--- config.mk ---
export PLATFORM = asap7
export DESIGN_NAME = clk_div_ctrl
export DESIGN_NICKNAME = d
export VERILOG_FILES = /design/src/rtl/clk_div_pkg.sv /design/src/rtl/div_counter.sv /design/src/rtl/clk_div_ctrl.sv
export SDC_FILE = /design/constraint.sdc
export NUM_CORES = 1
export LEC_CHECK = 0
export BUFFER_PORTS_ARGS = -buffer_cell BUFx2_ASAP7_75t_R
export CORE_MARGIN = 3
export CORE_UTILIZATION = 35
export CORNER = TC
export DETAILED_ROUTE_END_ITERATION = 8
export HOLD_SLACK_MARGIN = 15.0
export PLACE_DENSITY_LB_ADDON = 0.08
export SLEW_MARGIN = 5
export SYNTH_ARGS = -nofsm -noshare
export SYNTH_HDL_FRONTEND = slang
export SYNTH_SLANG_ARGS = --single-unit
--- constraint.sdc ---
# times in ps, capacitances in fF
create_clock -name clk -period 346 [get_ports clk]
set_clock_uncertainty 15 [all_clocks]
set_input_delay 69.2 -clock clk [delete_from_list [all_inputs] [get_ports clk]]
set_output_delay 69.2 -clock clk [all_outputs]
set_load 0.5 [all_outputs]
--- src/rtl/clk_div_pkg.sv ---
// clk_div_pkg: shared types and constants for the programmable clock divider.
package clk_div_pkg;

    // Controller states; PEND means running with a ratio change queued.
    typedef enum logic [1:0] {
        ST_IDLE = 2'd0,
        ST_RUN  = 2'd1,
        ST_PEND = 2'd2
    } state_t;

    // Smallest ratio that still yields a high and a low phase.
    localparam int MIN_DIV = 2;

    // Width of the optional completed-period counter.
    localparam int PCNT_W = 16;

endpackage : clk_div_pkg

--- src/rtl/div_counter.sv ---
// div_counter: period counter for the clock divider. Counts 0..N-1, flags the
// wrap cycle, and produces the registered divided clock level and tick.
module div_counter #(
    parameter int DIV_W = 8
) (
    input  logic             clk,
    input  logic             rst,
    input  logic             start,
    input  logic             active,
    input  logic             halt,
    input  logic [DIV_W-1:0] n_cur,
    output logic             wrap,
    output logic             clk_out,
    output logic             tick
);

    logic [DIV_W-1:0] cnt_q;
    logic [DIV_W-1:0] cnt_d;
    logic [DIV_W-1:0] cnt_inc;
    logic [DIV_W-1:0] half;
    logic             clk_out_q;
    logic             clk_out_d;
    logic             tick_q;
    logic             tick_d;

    assign half    = n_cur >> 1;
    assign cnt_inc = cnt_q + DIV_W'(1);
    assign wrap    = active && (cnt_q == (n_cur - DIV_W'(1)));

    // Next count and output levels; a new period always opens high with a tick
    // because any legal ratio has at least one high cycle.
    always_comb begin
        cnt_d     = '0;
        clk_out_d = 1'b0;
        tick_d    = 1'b0;
        if (start) begin
            cnt_d     = '0;
            clk_out_d = 1'b1;
            tick_d    = 1'b1;
        end else if (active) begin
            if (wrap) begin
                cnt_d     = '0;
                clk_out_d = !halt;
                tick_d    = !halt;
            end else begin
                cnt_d     = cnt_inc;
                clk_out_d = (cnt_inc < half);
                tick_d    = 1'b0;
            end
        end
    end

    // Counter and output registers.
    always_ff @(posedge clk or posedge rst) begin
        if (rst) begin
            cnt_q     <= '0;
            clk_out_q <= 1'b0;
            tick_q    <= 1'b0;
        end else begin
            cnt_q     <= cnt_d;
            clk_out_q <= clk_out_d;
            tick_q    <= tick_d;
        end
    end

    assign clk_out = clk_out_q;
    assign tick    = tick_q;

endmodule : div_counter

--- src/rtl/clk_div_ctrl.sv ---
// clk_div_ctrl: programmable clock-divider controller with run/stop control and
// a req/ack ratio-change handshake applied only on period boundaries.
// Optional feature: define CLK_DIV_CNT_EN to add the period_cnt output.
//
// state   | meaning
// --------+---------------------------------------------------------------
// IDLE    | stopped, clk_out low; ratio requests applied immediately
// RUN     | dividing with cur_div
// PEND    | dividing with cur_div, new ratio held until the next wrap
module clk_div_ctrl
    import clk_div_pkg::*;
#(
    parameter int DIV_W   = 8,
    parameter int DEF_DIV = 8
) (
    input  logic             clk,
    input  logic             rst,
    input  logic             en,
    input  logic             div_req,
    input  logic [DIV_W-1:0] div_val,
    output logic             div_ack,
    output logic             div_err,
    output logic             clk_out,
    output logic             tick,
    output logic [DIV_W-1:0] cur_div,
    output logic             busy
`ifdef CLK_DIV_CNT_EN
    ,
    output logic [PCNT_W-1:0] period_cnt
`endif
);

    localparam logic [DIV_W-1:0] MIN_DIV_W = DIV_W'(MIN_DIV);
    localparam logic [DIV_W-1:0] DEF_DIV_W = DIV_W'(DEF_DIV);

    state_t           state_q;
    state_t           state_d;
    logic [DIV_W-1:0] cur_div_q;
    logic [DIV_W-1:0] cur_div_d;
    logic [DIV_W-1:0] pend_q;
    logic [DIV_W-1:0] pend_d;
    logic             ack_pipe_q;
    logic             ack_pipe_d;
    logic             err_pipe_q;
    logic             err_pipe_d;
    logic             ack_q;
    logic             ack_d;
    logic             err_q;
    logic             err_d;

    logic             active;
    logic             start;
    logic             wrap;
    logic             stop_now;
    logic             req_valid;
    logic             accept;

    assign active    = (state_q != ST_IDLE);
    assign stop_now  = wrap && !en;
    assign req_valid = (div_val >= MIN_DIV_W);

    // A request is taken only when no ack is in flight and nothing is queued.
    // The stopping wrap edge is skipped so the request lands cleanly in IDLE.
    assign accept = div_req && !ack_q && !ack_pipe_q &&
                    ((state_q == ST_IDLE) || ((state_q == ST_RUN) && !stop_now));

    div_counter #(
        .DIV_W (DIV_W)
    ) u_div_counter (
        .clk     (clk),
        .rst     (rst),
        .start   (start),
        .active  (active),
        .halt    (!en),
        .n_cur   (cur_div_q),
        .wrap    (wrap),
        .clk_out (clk_out),
        .tick    (tick)
    );

    // Next-state, ratio and handshake logic; the ack is issued one cycle after
    // the edge on which the request is completed.
    always_comb begin
        state_d    = state_q;
        cur_div_d  = cur_div_q;
        pend_d     = pend_q;
        ack_pipe_d = 1'b0;
        err_pipe_d = 1'b0;
        ack_d      = ack_pipe_q;
        err_d      = err_pipe_q;
        start      = 1'b0;
        case (state_q)
            ST_IDLE: begin
                if (accept) begin
                    ack_pipe_d = 1'b1;
                    err_pipe_d = !req_valid;
                    if (req_valid) begin
                        cur_div_d = div_val;
                    end
                end
                if (en) begin
                    start   = 1'b1;
                    state_d = ST_RUN;
                end
            end
            ST_RUN: begin
                if (stop_now) begin
                    state_d = ST_IDLE;
                end else if (accept) begin
                    if (req_valid) begin
                        pend_d  = div_val;
                        state_d = ST_PEND;
                    end else begin
                        ack_pipe_d = 1'b1;
                        err_pipe_d = 1'b1;
                    end
                end
            end
            ST_PEND: begin
                if (wrap) begin
                    cur_div_d  = pend_q;
                    pend_d     = '0;
                    ack_pipe_d = 1'b1;
                    state_d    = en ? ST_RUN : ST_IDLE;
                end
            end
            default: begin
                state_d = ST_IDLE;
            end
        endcase
    end

    // Controller state and registered handshake outputs.
    always_ff @(posedge clk or posedge rst) begin
        if (rst) begin
            state_q    <= ST_IDLE;
            cur_div_q  <= DEF_DIV_W;
            pend_q     <= '0;
            ack_pipe_q <= 1'b0;
            err_pipe_q <= 1'b0;
            ack_q      <= 1'b0;
            err_q      <= 1'b0;
        end else begin
            state_q    <= state_d;
            cur_div_q  <= cur_div_d;
            pend_q     <= pend_d;
            ack_pipe_q <= ack_pipe_d;
            err_pipe_q <= err_pipe_d;
            ack_q      <= ack_d;
            err_q      <= err_d;
        end
    end

    assign div_ack = ack_q;
    assign div_err = err_q;
    assign cur_div = cur_div_q;
    assign busy    = active;

`ifdef CLK_DIV_CNT_EN
    logic [PCNT_W-1:0] pcnt_q;
    logic [PCNT_W-1:0] pcnt_d;

    // Completed periods, saturating; restarted by each accepted valid change.
    always_comb begin
        pcnt_d = pcnt_q;
        if (accept && req_valid) begin
            pcnt_d = '0;
        end else if (wrap && (pcnt_q != {PCNT_W{1'b1}})) begin
            pcnt_d = pcnt_q + PCNT_W'(1);
        end
    end

    // Period counter register.
    always_ff @(posedge clk or posedge rst) begin
        if (rst) begin
            pcnt_q <= '0;
        end else begin
            pcnt_q <= pcnt_d;
        end
    end

    assign period_cnt = pcnt_q;
`endif

endmodule : clk_div_ctrl
Word level (Yosys, flattened, before mapping)
Index checks and enable logic that the tools add are counted.
W data, S select, Z words.
{ "totals": {"ff_bits": 32, "input_bits": 12, "wordCells": 78} }
{ "classes": {"addsub": 2, "magnitude_cmp": 2, "eq_ne": 12, "muxes": 33, "n_reduce_logical": 19} }
{ "ops": {"columns": ["op", "count"], "rows": [
  ["$mux W8", 8],
  ["$pmux W8 S2", 2],
  ["$mux W1", 15],
  ["$ne A2 B2 Y1 const B", 7],
  ["$mux W2", 5],
  ["$add A8 B1 Y8 const B", 1],
  ["$eq A8 B8 Y1", 1],
  ["$ge A8 B2 Y1 const B", 1],
  ["$lt A8 B7 Y1", 1],
  ["$reduce_and A4 Y1", 2],
  ["$sub A8 B1 Y8 const B", 1],
  ["$logic_and A1 B1 Y1", 6],
  ["$ne A3 B3 Y1 const B", 2],
  ["$pmux W2 S3", 1],
  ["$reduce_bool A2 Y1", 3],
  ["$logic_not A1 Y1", 5],
  ["$reduce_and A5 Y1", 1],
  ["$pmux W1 S3", 1],
  ["$eq A2 B1 Y1 const B", 1],
  ["$eq A2 B2 Y1 const B", 1],
  ["$logic_not A2 Y1", 1],
  ["$pmux W1 S2", 1],
  ["$logic_or A1 B1 Y1", 1]
]} }

Logic depth before layout (Yosys ltp)
Gate-level depths: netlist of the first run.
{ "logic_depth": {"word_depth": 11, "mapped_depth": 10} }

Cells and area by module
From an unflattened synthesis of the first run, not the netlist that was laid out.
{ "unflattened": {"cells_unflattened": 223, "hier_area_um2": 30.414} }
{ "modules_own_cells": {"columns": ["mod", "instances", "cells_each", "area_each_um2"], "rows": [
  ["clk_div_ctrl", 1, 120, 17.029],
  ["div_counter", 1, 103, 13.384]
]} }

Worst setup path before layout of the first run
OpenSTA, ideal clock, no wires.
{ "synth_timing": {"path_type": "register to register", "startpoint": "register cur_div_q[2], in the netlist cur_div[2]", "endpoint": "register cur_div_q[4], in the netlist cur_div[4]", "setup_ps": 18.8, "arrival_ps": 348.6, "slack_ps": -36.4, "stages_incl_launch_ff": 11, "n_path_buf": 3, "cell_sequence": "DFFASRHQNx1 -> BUFx6f -> AND5x2 -> AND3x2 -> XNOR2x2 -> OR5x1 -> OA21x2 -> BUFx3 -> BUFx4f -> NAND2x1 -> OA21x2"} }
{ "synth_via": {"elab_chain_cells": 10, "elab_cells_between_ends": 11} }
{ "synth_rtl": {"columns": ["element", "line", "text"], "rows": [
  ["from (decl)", "clk_div_ctrl.sv:38", "logic [DIV_W-1:0] cur_div_q;"],
  ["from (signal assigned)", "clk_div_ctrl.sv:145", "cur_div_q <= cur_div_d;"],
  ["$sub A8 B1 Y8 (*)", "div_counter.sv:28", "assign wrap = active && (cnt_q == (n_cur - DIV_W'(1)));"],
  ["$eq A8 B8 Y1 (*)", "div_counter.sv:28", null],
  ["$logic_and A1 B1 Y1 (*)", "div_counter.sv:28", null],
  ["$logic_and A1 B1 Y1", "clk_div_ctrl.sv:59", "assign stop_now = wrap && !en;"],
  ["$logic_not A1 Y1", "clk_div_ctrl.sv:65", "((state_q == ST_IDLE) || ((state_q == ST_RUN) && !stop_now));"],
  ["$logic_and A1 B1 Y1", "clk_div_ctrl.sv:65", null],
  ["$logic_or A1 B1 Y1", "clk_div_ctrl.sv:65", null],
  ["$logic_and A1 B1 Y1", "clk_div_ctrl.sv:64", "assign accept = div_req && !ack_q && !ack_pipe_q &&"],
  ["$ne A2 B2 Y1 (no line)", null, null],
  ["$reduce_and A4 Y1 (no line) (*)", null, null]
]} }
Every way passes the cells marked *; elsewhere a longest branch is shown, timed or not.
A chain may end at the register's enable or synchronous reset.

Final worst setup path of the first run
{ "layout_timing": {"startpoint": "register cur_div_q[1], in the netlist cur_div[1]", "endpoint": "register pend_q[1]"} }
{ "layout_via": {"elab_chain_cells": 10, "elab_cells_between_ends": 12} }
{ "layout_rtl": {"columns": ["element", "line", "text"], "rows": [
  ["$sub A8 B1 Y8 (*)", "div_counter.sv:28", null],
  ["$eq A8 B8 Y1 (*)", "div_counter.sv:28", null],
  ["$logic_and A1 B1 Y1 (*)", "div_counter.sv:28", null],
  ["$logic_and A1 B1 Y1", "clk_div_ctrl.sv:59", null],
  ["$logic_not A1 Y1", "clk_div_ctrl.sv:65", null],
  ["$logic_and A1 B1 Y1", "clk_div_ctrl.sv:65", null],
  ["$logic_or A1 B1 Y1", "clk_div_ctrl.sv:65", null],
  ["$logic_and A1 B1 Y1", "clk_div_ctrl.sv:64", null],
  ["$ne A2 B2 Y1 (no line)", null, null],
  ["$reduce_and A5 Y1 (no line) (*)", null, null],
  ["to (signal assigned)", "clk_div_ctrl.sv:146", "pend_q <= pend_d;"],
  ["to (decl)", "clk_div_ctrl.sv:40", "logic [DIV_W-1:0] pend_q;"]
]} }
Marks and branches as above.

==> key figures, run 1 <==
Timing
  – Fmax: approximately 2700 MHz
  – Final Setup Violations: 16
  – RSZ-0062 raised after global routing: true
  – Final Cycle Share: 105%
  – Final worst path period need: roughly 360 ps
  – Slew Limit Fails: 0
  – Final setup margin: -17.7 ps
  – Slew headroom: a little under two thirds
  – Tightest Pin Transition: between 100 and 150 ps
  – Fin. Hold Viols: 0

Clocking
  – H-tree depth: 2
  – Clock Latency Late Sink: between 50 and 60 ps
  – Clock sinks: 32
  – Root Driver: BUFx2
  – Clk buf depth: 2
  – Clock buffer count from CTS: 5
  – TritonCTS clock tree: done
  – Cts hold-fix bufs: 0
  – Clk slew on worst S/H paths: approximately 33 ps

Floorplanning
  – Initial Utilization: a little over a third
  – Die H: between 15 and 20 um
  – DIE AREA: between 200 and 250 um^2
  – I/O Pins: 25
  – # rows: 34
  – Chip Width: 15.5 um
  – Core area: between 80 and 90 um^2

Drt
  – ANT nets after route: 0
  – # DRC: 0
  – Initial DRC count: 67
  – Post-DR wirelength/cell: around 1.7 um
  – Detailed Route WL: ~650 um
  – Mean number of vias per cell: between 5 and 6
  – Vias after detailed routing: ~2,200
  – Drt first pass iters: 4

Synthesis
  – Simple-gate area share of the yosys netlist: 21.9%
  – Mapped Cells: around 220
  – Post-synthesis compound-gate area fraction: between 20% and 30%
  – Adder-Cell Fraction of Synth Area: less than 1%
  – Largest family of logic cells by synthesized area: compound AO/OA/AOI/OAI gates
  – Avg Cell Area, Syn: around 0.14 um^2
  – Distinct cells, synth: 39
  – Post-synthesis sequential area ratio: 38.5%
  – Synthesized cell area: roughly 32 um^2
  – #FFs+latches synth: 32
  – Ys Warns: 1
  – Xor/xnor share of the synthesized area: around 7.7%

Place
  – Placed cell count: between 300 and 400
  – Placer Congestion: ~0.53
  – Dpl ws: -15.7 ps
  – Buffers on Ports: 24
  – Final HPWL DP: approximately 510 um

Hold path
  – HP Class: input pin to register

Power
  – Pwr Density: 17,600 nW/um^2
  – Lkg Pwr: 29.0 nW
  – IR drop worst, VDD: just over 0.003 V

Cells and area
  – Final nets: 318
  – Most common cell after layout, fill and taps aside: BUFx3
  – Most frequent cells in the layout: BUFx3 (34), DFFASRHQNx1 (32), TIEHIx1 (32), BUFx2 (29), INVx1 (27)
  – Final cell count without fillers: ~380
  – Antenna diode count: 0
  – Area delta synth->final: 26.2%
  – Proportion of layout cells with a drive suffix above 1: ~42%

Run status
  – Failing checks: setup timing
  – Status: finished, violations left

Global routing
  – Largest net degree at the start of global routing: 25
  – Vias in the first global route: 2,067
  – First-pass GRT wire length: between 1 and 1.5 mm
  – Grt total ovfl: 0
  – Total GRT Usage: roughly 3.3%

Worst setup path
  – Crit path arrival time: roughly 380 ps
  – Critical path class: register to register
  – CP Launch Type: register
  – Critical Path End Type: register
  – Maximum fanout along the worst path: 7
  – CP required: between 300 and 400 ps

Run
  – Max cap viols: 0
-- area by class of cell --
class	count	area [um^2]
Clock buffer	7	0.773
Clock inverter	1	0.102
Fill cell	495	47.0
Inverter	27	1.18
Multi-Input combinational cell	146	16.9
Sequential cell	32	12.1
Tap cell	68	1.98
Tie cell	32	1.40
Timing Repair Buffer	62	5.31
-- layer usage --
| metal | global-route usage (%) | up-vias | routed length (um) |
|---|---|---|---|
| M7 | 0 | - | 0 |
| M6 | 0 | 0 | 0 |
| M5 | 0.670 | 0 | 13 |
| M4 | 1.82 | 16 | 55 |
| M3 | 6.64 | 57 | 318 |
| M2 | 6.95 | 1217 | 265 |
| M1 | - | 881 | - |
-- stage by stage --
stage | area (um^2) | TNS [ps] | total power, mW | util, % | hold WS [ps]
floorplan | 33.3 | -181 | 0.541 | - | 31.6
finish | 39.8 | -193 | 0.701 | 45.8 | 19.5
CTS | 39.7 | -178 | 0.706 | 45.8 | 18.0
global placement | 38.3 | -82.0 | 0.613 | 44.2 | 31.7
global route | 39.8 | -349 | 0.733 | 45.8 | 15.4
detailed placement | 38.3 | -109 | 0.613 | 44.2 | 32.1
-- Yosys cell counts, drive strengths merged --
library cell | number | area share [%]
AND4 | 5 | 1.7
AND2 | 13 | 3.6
AOI211 | 2 | 1.1
AO221 | 3 | 1.4
INV | 27 | 3.7
NOR3 | 2 | 1.0
OAI22 | 1 | 0.46
NOR2 | 12 | 3.3
AOI21 | 18 | 6.7
AND5 | 2 | 1.9
TIEHI | 1 | 0.14
BUF | 14 | 5.1
OAI21 | 2 | 0.74
MAJ | 1 | 0.42
AO21 | 12 | 3.3
OR4 | 4 | 1.3
AO32 | 2 | 0.74
NAND2 | 15 | 4.2
AND3 | 8 | 2.3
OA211 | 3 | 1.1
DFFASRHQN | 32 | 38
OA21 | 11 | 3.6
XNOR2 | 5 | 2.5
OR3 | 4 | 1.1
OR2 | 4 | 1.2
XOR2 | 10 | 5.1
OA222 | 1 | 0.56
OR5 | 1 | 0.37
OA31 | 1 | 0.69
AO31 | 2 | 1.5
AO211 | 1 | 0.74
-- kinds of logic (layout without fill, tap and decap cells) --
group | Yosys count | count (layout)
simple gates | 70 | 70
compound gates | 59 | 60
buf+inv | 41 | 97
flops | 32 | 32
xor+xnor | 15 | 15
fa+ha+maj | 1 | 1
other cells | 1 | 32
-- worst max-delay path: stages, from the launching register on --
cell         delay [ps]
DFFASRHQNx1          68
BUFx3                30
XOR2x2               29
OR3x1                31
AO31x2               20
OR5x1                49
AO221x1              42
BUFx6f               27
BUFx6f               20
AOI21x1              11
-- flip-flops by register name, summed over array words and instances, names as in the netlist --
register,count
err_d,1
cur_div,8
u_div_counter.tick,1
div_ack,1
pend_q,8
state_q,2
u_div_counter.cnt_q,8
u_div_counter.clk_out,1
div_err,1
ack_d,1
-- timing repair --
| item | 4_1_cts | 5_1_grt |
|---|---|---|
| gates resized for setup | 2 | 1 |
| gates cloned | 2 | 0 |
| setup buffers | 3 | 0 |
| pin swaps | 3 | 2 |
| setup endpoints to repair | 18 | 16 |
-- worst paths after layout --
kind	cells past startpoint	slack (ps)	from	to
setup / recovery	9	-18	cur_div[1]	pend_q[1]
hold / removal	3	19	div_val[4]	pend_q[4]
setup reg to reg	9	-18	cur_div[1]	pend_q[1]
hold reg to reg	1	30	err_d	div_err
max in group asynchronous	3	205	rst	u_div_counter.cnt_q[5]
min in group asynchronous	2	21	rst	pend_q[3]
-- power by group --
group	internal (mW)	switching, mW	total (mW)	leakage [nW]
registers	0.158	0.0363	0.195	5.44
clock network	0.0407	0.0411	0.0818	1.08
logic	0.221	0.204	0.425	22.5
No activity file was read; power rests on OpenSTA's default activity.
==> run 2, diff against run 1 <==
Settings changed: SLEW_MARGIN 5 to unset, SYNTH_HIERARCHICAL set to 1, SYNTH_MINIMUM_KEEP_SIZE set to 0.
==> run 2 against run 1 <==
Compared with the run above: the flow still finishes with violations (setup timing); critical path depth grew 1; area after synthesis decreased by 3.5%; design area is 0.92% lower; count of clock-buffer cells in the layout unchanged; die area decreased by 2.2%; global-route usage rose by 0.14 points; core utilization up 1.8 points; synthesized cell count rose by 1.8%; non-clock buffer count rose by 2; critical path type unchanged; highest routed layer unchanged.
==> key figures, run 2 <==
Run status
  – Status: finished, violations left
  – Failing checks: setup timing

Clocking
  – Clk buf depth: 2 (unchanged)
  – Cts hold-fix bufs: 0 (unchanged)
  – Clock buffer count from CTS: 5 (unchanged)
  – Clock sinks: 32 (unchanged)
  – Root Driver: BUFx2
  – TritonCTS clock tree: done
  – Clock Latency Late Sink: 53 ps (about the same)
  – H-tree depth: 2 (unchanged)
  – Clk slew on worst S/H paths: 35 ps (+2 ps)

Cells and area
  – Antenna diode count: 0 (unchanged)
  – Post-route cell area: 39.4 um^2 (-0.92%)
  – Most frequent cells in the layout: INVx1 (33), BUFx3 (33), DFFASRHQNx1 (32), TIEHIx1 (32), BUFx2 (30)
  – Proportion of layout cells with a drive suffix above 1: 41.1% (-0.88 points)
  – Area delta synth->final: 29.6%
  – # fillers: 466 (-5.9%)
  – Final nets: 327 (+2.8%)

Hold path
  – HP Class: input pin to asynchronous set/reset pin

Global routing
  – Vias in the first global route: 2,063 (-0.19%)
  – First-pass GRT wire length: 1.04 mm (+0.77%)
  – Total GRT Usage: 3.46% (+0.14 points)
  – Largest net degree at the start of global routing: 20 (-20%)
  – Grt total ovfl: 0 (unchanged)

Floorplanning
  – Core area: 82.8 um^2 (-4.6%)
  – # rows: 33 (-2.9%)
  – I/O Pins: 25 (unchanged)
  – DIE AREA: 235 um^2 (-2.2%)
  – Die H: 15.3 um (-1.1%)
  – Initial Utilization: 36.8% (+0.42 points)
  – Chip Width: 15.3 um (-1.1%)

Drt
  – Vias after detailed routing: 2,282 (+5.1%)
  – Routed M4 length: 49 um (-11%)
  – Mean number of vias per cell: 5.97 (+3.2%)
  – M2 Wirelength: 279 um (+5.3%)
  – # DRC: 0 (unchanged)
  – Drt first pass iters: 3 (-1)
  – ANT nets after route: 0 (unchanged)
  – Post-DR wirelength/cell: 1.71 um (-1.4%)
  – Detailed Route WL: 655 um (+0.46%)
  – Initial DRC count: 49 (-27%)
  – M3 WL: 303 um (-4.7%)

Power
  – Lkg Pwr: 30.7 nW (+5.7%)
  – IR drop worst, VDD: 0.00303 V (-2.8%)
  – Pwr Density: 15,800 nW/um^2 (-10%)

Worst setup path
  – Crit path arrival time: 415 ps (+31 ps)
  – CP required: 366 ps (about the same)
  – Critical Path End Type: register
  – CP Launch Type: register
  – Critical path class: register to register
  – Reg-to-Reg Start: cur_div[3]
  – R2R Path End: pend_q[6]
  – Worst Reg-to-Reg Cells: 10 (+1)
  – R2r setup slk: -48 ps (-30 ps)
  – Maximum fanout along the worst path: 8 (+1)

Timing
  – Setup TNS: -1012 ps (-820 ps)
  – Final Setup Violations: 29 (+13)
  – Fmax: 2540 MHz (-7.7%)
  – RSZ-0062 raised after global routing: true
  – Slew Limit Fails: 0 (unchanged)
  – Final worst path period need: 394 ps (+30.4 ps)
  – Final setup margin: -48.2 ps (-30.4 ps)
  – Fin. Hold Viols: 0 (unchanged)
  – Final Cycle Share: 114% (+8.8 points)
  – WHS: 17.6 ps (-1.83 ps)
  – Slew headroom: 69.4% (+5.8 points)
  – Tightest Pin Transition: 98.0 ps (-18.7 ps)

Synthesis
  – Ys Warns: 33 (+32)
  – Mapped Cells: 223 (+1.8%)
  – Synthesized cell area: 30.4 um^2 (-3.5%)
  – Post-synthesis sequential area ratio: 39.9% (+1.4 points)
  – Top_reg_cell synth: DFFASRHQNx1
  – Async set-reset flop share out of synthesis: 100% (unchanged)
  – Most common cell in the synthesized netlist: INVx1
  – Post-synth top cells: INVx1 (39), DFFASRHQNx1 (32), AND3x1 (15)
  – Distinct cells, synth: 38 (-2.6%)
  – Area share of the largest cell type after synthesis: 39.9% (+1.4 points)
  – Avg Cell Area, Syn: 0.136 um^2 (-5.2%)
  – #FFs+latches synth: 32 (unchanged)
  – Top cells by area, synth: DFFASRHQNx1 (40%), INVx1 (5.6%), AND3x1 (4.3%)
  – Cell taking the most area after synthesis: DFFASRHQNx1

Place
  – Placer Congestion: 0.537 (+0.41%)
  – Cell Area, Placed: 37.2 um^2 (-3.0%)
  – Buffers on Ports: 24 (unchanged)
  – Final HPWL DP: 508 um (-0.49%)

Run
  – Max cap viols: 0 (unchanged)
## run 2: how the worst max path moves through the flow
| stage | from | endpoint | slack (ps) |
|---|---|---|---|
| 2_1_floorplan | cur_div[1] | pend_q[0] | -49 |
| 3_3_place_gp | cur_div[0] | pend_q[0] | -55 |
| 3_5_place_dp | cur_div[0] | pend_q[0] | -57 |
| 4_1_cts | cur_div[0] | pend_q[6] | -48 |
| 5_1_grt | cur_div[2] | pend_q[0] | -57 |
| 6_report | cur_div[3] | pend_q[6] | -48 |
## run 2: per-layer routing
| layer | share of wire, % | GRT usage [%] | up-vias |
|---|---|---|---|
| M3 | 46 | 6.29 | 83 |
| M2 | 43 | 8.05 | 1264 |
| M4 | 7.5 | 1.44 | 21 |
| M5 | 3.5 | 1.07 | 0 |
| M7 | 0 | 0 | - |
| M6 | 0 | 0 | 0 |
| M1 | - | - | 914 |
## run 2: cell families after synthesis
family                   Yosys count  synth area share (%)
XOR/XNOR                          14                  7.38
other                              2                 0.288
flip-flops                        32                  39.9
buffers and inverters             50                  9.11
AO/OA/AOI/OAI                     55                  20.5
adder cells (fa/ha/maj)            1                 0.431
AND/OR/NAND/NOR                   69                  22.4
## run 2: timing repair
action                     4_1_cts  5_1_grt
gates cloned                     1        0
setup buffers                    7        4
pin swaps                       19        6
resized for setup               12        1
setup endpoints to repair       29       30
## run 2: worst max-delay path: stages (launching register included)
cell	delay (ps)
DFFASRHQNx1	70
INVx2	16
OR5x1	62
OAI21x1	22
AND3x1	27
OA21x2	22
OA21x2	28
INVx4	9
OA211x2	37
AOI21x1	31
AO32x2	36
## run 2: power breakdown
group	total (mW)	switching, mW	internal, mW	leakage, nW
logic	0.376	0.176	0.200	24.6
registers	0.178	0.0277	0.150	5.29
clock network	0.0704	0.0396	0.0308	0.793
## run 2: through the flow
stage          power, mW  cells  setup WS [ps]  util, %
6_report           0.624    382          -48.2     47.6
4_1_cts            0.620    378          -47.8     47.1
2_1_floorplan      0.444    253          -49.4        -
3_3_place_gp       0.537    362          -54.6     44.9
3_5_place_dp       0.536    362          -56.5     44.9
5_1_grt            0.655    382          -57.2     47.6
## run 2: final cells by class
class	count	area, um^2	share of cell area, %
Timing Repair Buffer	64	5.77	14.7
Sequential cell	32	12.1	30.8
Clock buffer	7	0.642	1.63
Multi-Input combinational cell	140	15.6	39.5
Clock inverter	1	0.0729	0.185
Tap cell	66	1.92	4.88
Tie cell	32	1.40	3.55
Inverter	40	1.88	4.77
==> run 3, diff against run 2 <==
Settings changed: TNS_END_PERCENT set to 20.
Clock period 346 ps to 360 ps, I/O delays scaled along.
==> run 3 against run 2 <==
Compared with the run above: the flow still finishes with violations (setup timing); core utilization is 1.8 points lower; hold slack improved by 2.5 ps; die area unchanged; global-route usage increased by 0.13 points; flip-flop and latch count unchanged; first-iteration DRC count fell by 29%; sequential share of layout area grew 1.2 points; routed wire length up 2.0%; maximum frequency grew 1.1%; critical path type unchanged; highest routed layer unchanged.
==> key figures, run 3 (synthesized netlist as in run 2, its figures left out) <==
Run status
  – Status: finished, violations left
  – Failing checks: setup timing

Power
  – Pwr Total: 0.582 mW (-6.8%)
  – Pwr Density: 15,400 nW/um^2 (-3.1%)
  – Clock share of power: 11.6% (+0.3 points)
  – NetSw: 0.229 mW (-5.8%)
  – IR drop worst, VDD: 0.00322 V (+6.2%)
  – Logic gate share of total power: 58.8% (-1.4 points)
  – Lkg Pwr: 27.4 nW (-11%)
  – Sw Ratio: 39.3% (+0.40 points)
  – Sequential Power Share: 29.6% (+1.1 points)
  – P_int: 0.353 mW (-7.4%)

Worst setup path
  – CP Launch Type: register
  – Critical path class: register to register
  – Critical Path End Type: register
  – Reg-to-Reg Start: cur_div[2]
  – R2r setup slk: -30 ps (+18 ps)
  – Crit path arrival time: 410 ps (-4 ps)
  – Maximum fanout along the worst path: 8 (unchanged)
  – CP required: 380 ps (+14 ps)
  – R2R Path End: pend_q[1]
  – Worst Reg-to-Reg Cells: 10 (unchanged)

Cells and area
  – Final cell count without fillers: 370 (-3.1%)
  – Proportion of layout cells with a drive suffix above 1: 39.5% (-1.7 points)
  – Most common cell after layout, fill and taps aside: INVx1
  – Sequential Area: 12.1 um^2 (unchanged)
  – # fillers: 477 (+2.4%)
  – Most frequent cells in the layout: INVx1 (33), DFFASRHQNx1 (32), TIEHIx1 (32), BUFx2 (30), BUFx3 (28)
  – Antenna diode count: 0 (unchanged)
  – Multi-input gate area: 15.5 um^2 (-0.47%)
  – Final nets: 315 (-3.7%)
  – Area delta synth->final: 24.6%

Clocking
  – H-tree depth: 2 (unchanged)
  – Root Driver: BUFx2
  – Cts hold-fix bufs: 0 (unchanged)
  – Clock sinks: 32 (unchanged)
  – Clock buffer count from CTS: 5 (unchanged)
  – Clk buf depth: 2 (unchanged)
  – Clock Latency Late Sink: 53 ps (about the same)
  – TritonCTS clock tree: done
  – Clk slew on worst S/H paths: 33 ps (-2 ps)

Drt
  – Post-DR wirelength/cell: 1.81 um (+5.3%)
  – Drt first pass iters: 4 (+1)
  – ANT nets after route: 0 (unchanged)
  – Routed M4 length: 46 um (-6.1%)
  – Vias after detailed routing: 2,239 (-1.9%)
  – M3 WL: 313 um (+3.3%)
  – Mean number of vias per cell: 6.05 (+1.3%)
  – # DRC: 0 (unchanged)
  – Detailed Route WL: 668 um (+2.0%)
  – M2 Wirelength: 275 um (-1.4%)
  – Initial DRC count: 35 (-29%)

Hold path
  – HP Class: input pin to asynchronous set/reset pin

Floorplanning
  – Core area: 82.8 um^2 (unchanged)
  – Die H: 15.3 um (unchanged)
  – Initial Utilization: 36.8% (unchanged)
  – Chip Width: 15.3 um (unchanged)
  – DIE AREA: 235 um^2 (unchanged)
  – I/O Pins: 25 (unchanged)
  – # rows: 33 (unchanged)

Timing
  – RSZ-0062 raised after global routing: true
  – Slew headroom: 61.0% (-8.4 points)
  – Final setup margin: -30.0 ps (+18.1 ps)
  – Fmax: 2560 MHz (+1.1%)
  – Tightest Pin Transition: 125 ps (+26.7 ps)
  – Fin. Hold Viols: 0 (unchanged)
  – Final Cycle Share: 108% (-5.6 points)
  – Final Setup Violations: 28 (-3.4%)
  – Final worst path period need: 390 ps (-4.14 ps)
  – Slew Limit Fails: 0 (unchanged)

Place
  – Placed cell count: 359 (-0.83%)
  – Dpl ws: -36.3 ps (+20.2 ps)
  – Buffers on Ports: 24 (unchanged)
  – Final HPWL DP: 524 um (+3.1%)
  – Placer Congestion: 0.555 (+3.3%)

Global routing
  – Largest net degree at the start of global routing: 20 (unchanged)
  – Grt total ovfl: 0 (unchanged)
  – Vias in the first global route: 2,134 (+3.4%)
  – First-pass GRT wire length: 1.07 mm (+2.6%)
  – Total GRT Usage: 3.58% (+0.13 points)

Run
  – Max cap viols: 0 (unchanged)
run 3: how the worst max path moves through the flow:
| stage | startpoint | end | slack, ps | depth (start not counted) |
|---|---|---|---|---|
| after detailed placement | cur_div[0] | pend_q[6] | -36 | 10 |
| after floorplan | cur_div[1] | pend_q[0] | -35 | 13 |
| after CTS | cur_div[4] | pend_q[2] | -29 | 10 |
| after global routing | cur_div[2] | pend_q[3] | -42 | 10 |
| final | cur_div[2] | pend_q[1] | -30 | 10 |
| after global placement | cur_div[0] | pend_q[7] | -35 | 10 |
run 3: timing repair:
action                     in CTS  in global routing
pin swaps                      29                  2
setup endpoints to repair      28                 28
resized for setup               8                  0
setup buffers                   3                  0
run 3: power by group through the flow:
stage | clock (mW) | combinational [mW] | sequential [mW]
after global placement | 0 | 0.336 | 0.174
after CTS | 0.0700 | 0.346 | 0.173
final | 0.0674 | 0.342 | 0.172
after global routing | 0.0725 | 0.365 | 0.175
after detailed placement | 0 | 0.335 | 0.175
after floorplan | 0 | 0.257 | 0.170
run 3: layout make-up:
type                            count  share of cell area [%]
Inverter                           40                    4.96
Clock inverter                      1                   0.192
Multi-Input combinational cell    139                    40.9
Sequential cell                    32                    32.0
Tie cell                           32                    3.69
Timing Repair Buffer               53                    11.5
Tap cell                           66                    5.08
Clock buffer                        7                    1.69
run 3: metal layers:
metal / share of wire, % / GRT usage (%)
M2: 41 / 7.89
M4: 6.9 / 1.44
M6: 0 / 0
M5: 4.9 / 1.45
M7: 0 / 0
M3: 47 / 6.70
run 3: through the flow:
| stage | cell area [um^2] | TNS (ps) | hold slack (ps) | utilization, % |
|---|---|---|---|---|
| after floorplan | 31.9 | -559 | 31.6 | - |
| after global placement | 36.8 | -670 | 32.5 | 44.5 |
| after detailed placement | 36.8 | -718 | 32.3 | 44.5 |
| after CTS | 37.9 | -533 | 20.1 | 45.8 |
| after global routing | 37.9 | -820 | 20.2 | 45.8 |
| final | 37.9 | -527 | 20.2 | 45.8 |
run 3: critical path: stages (launching register included):
cell	delay [ps]
DFFASRHQNx1	72
INVx2	21
XNOR2x2	38
XNOR2x2	28
AND4x1	28
AND4x1	29
OA21x2	28
INVx4	8
OA211x2	35
AOI21x1	31
AO32x2	36
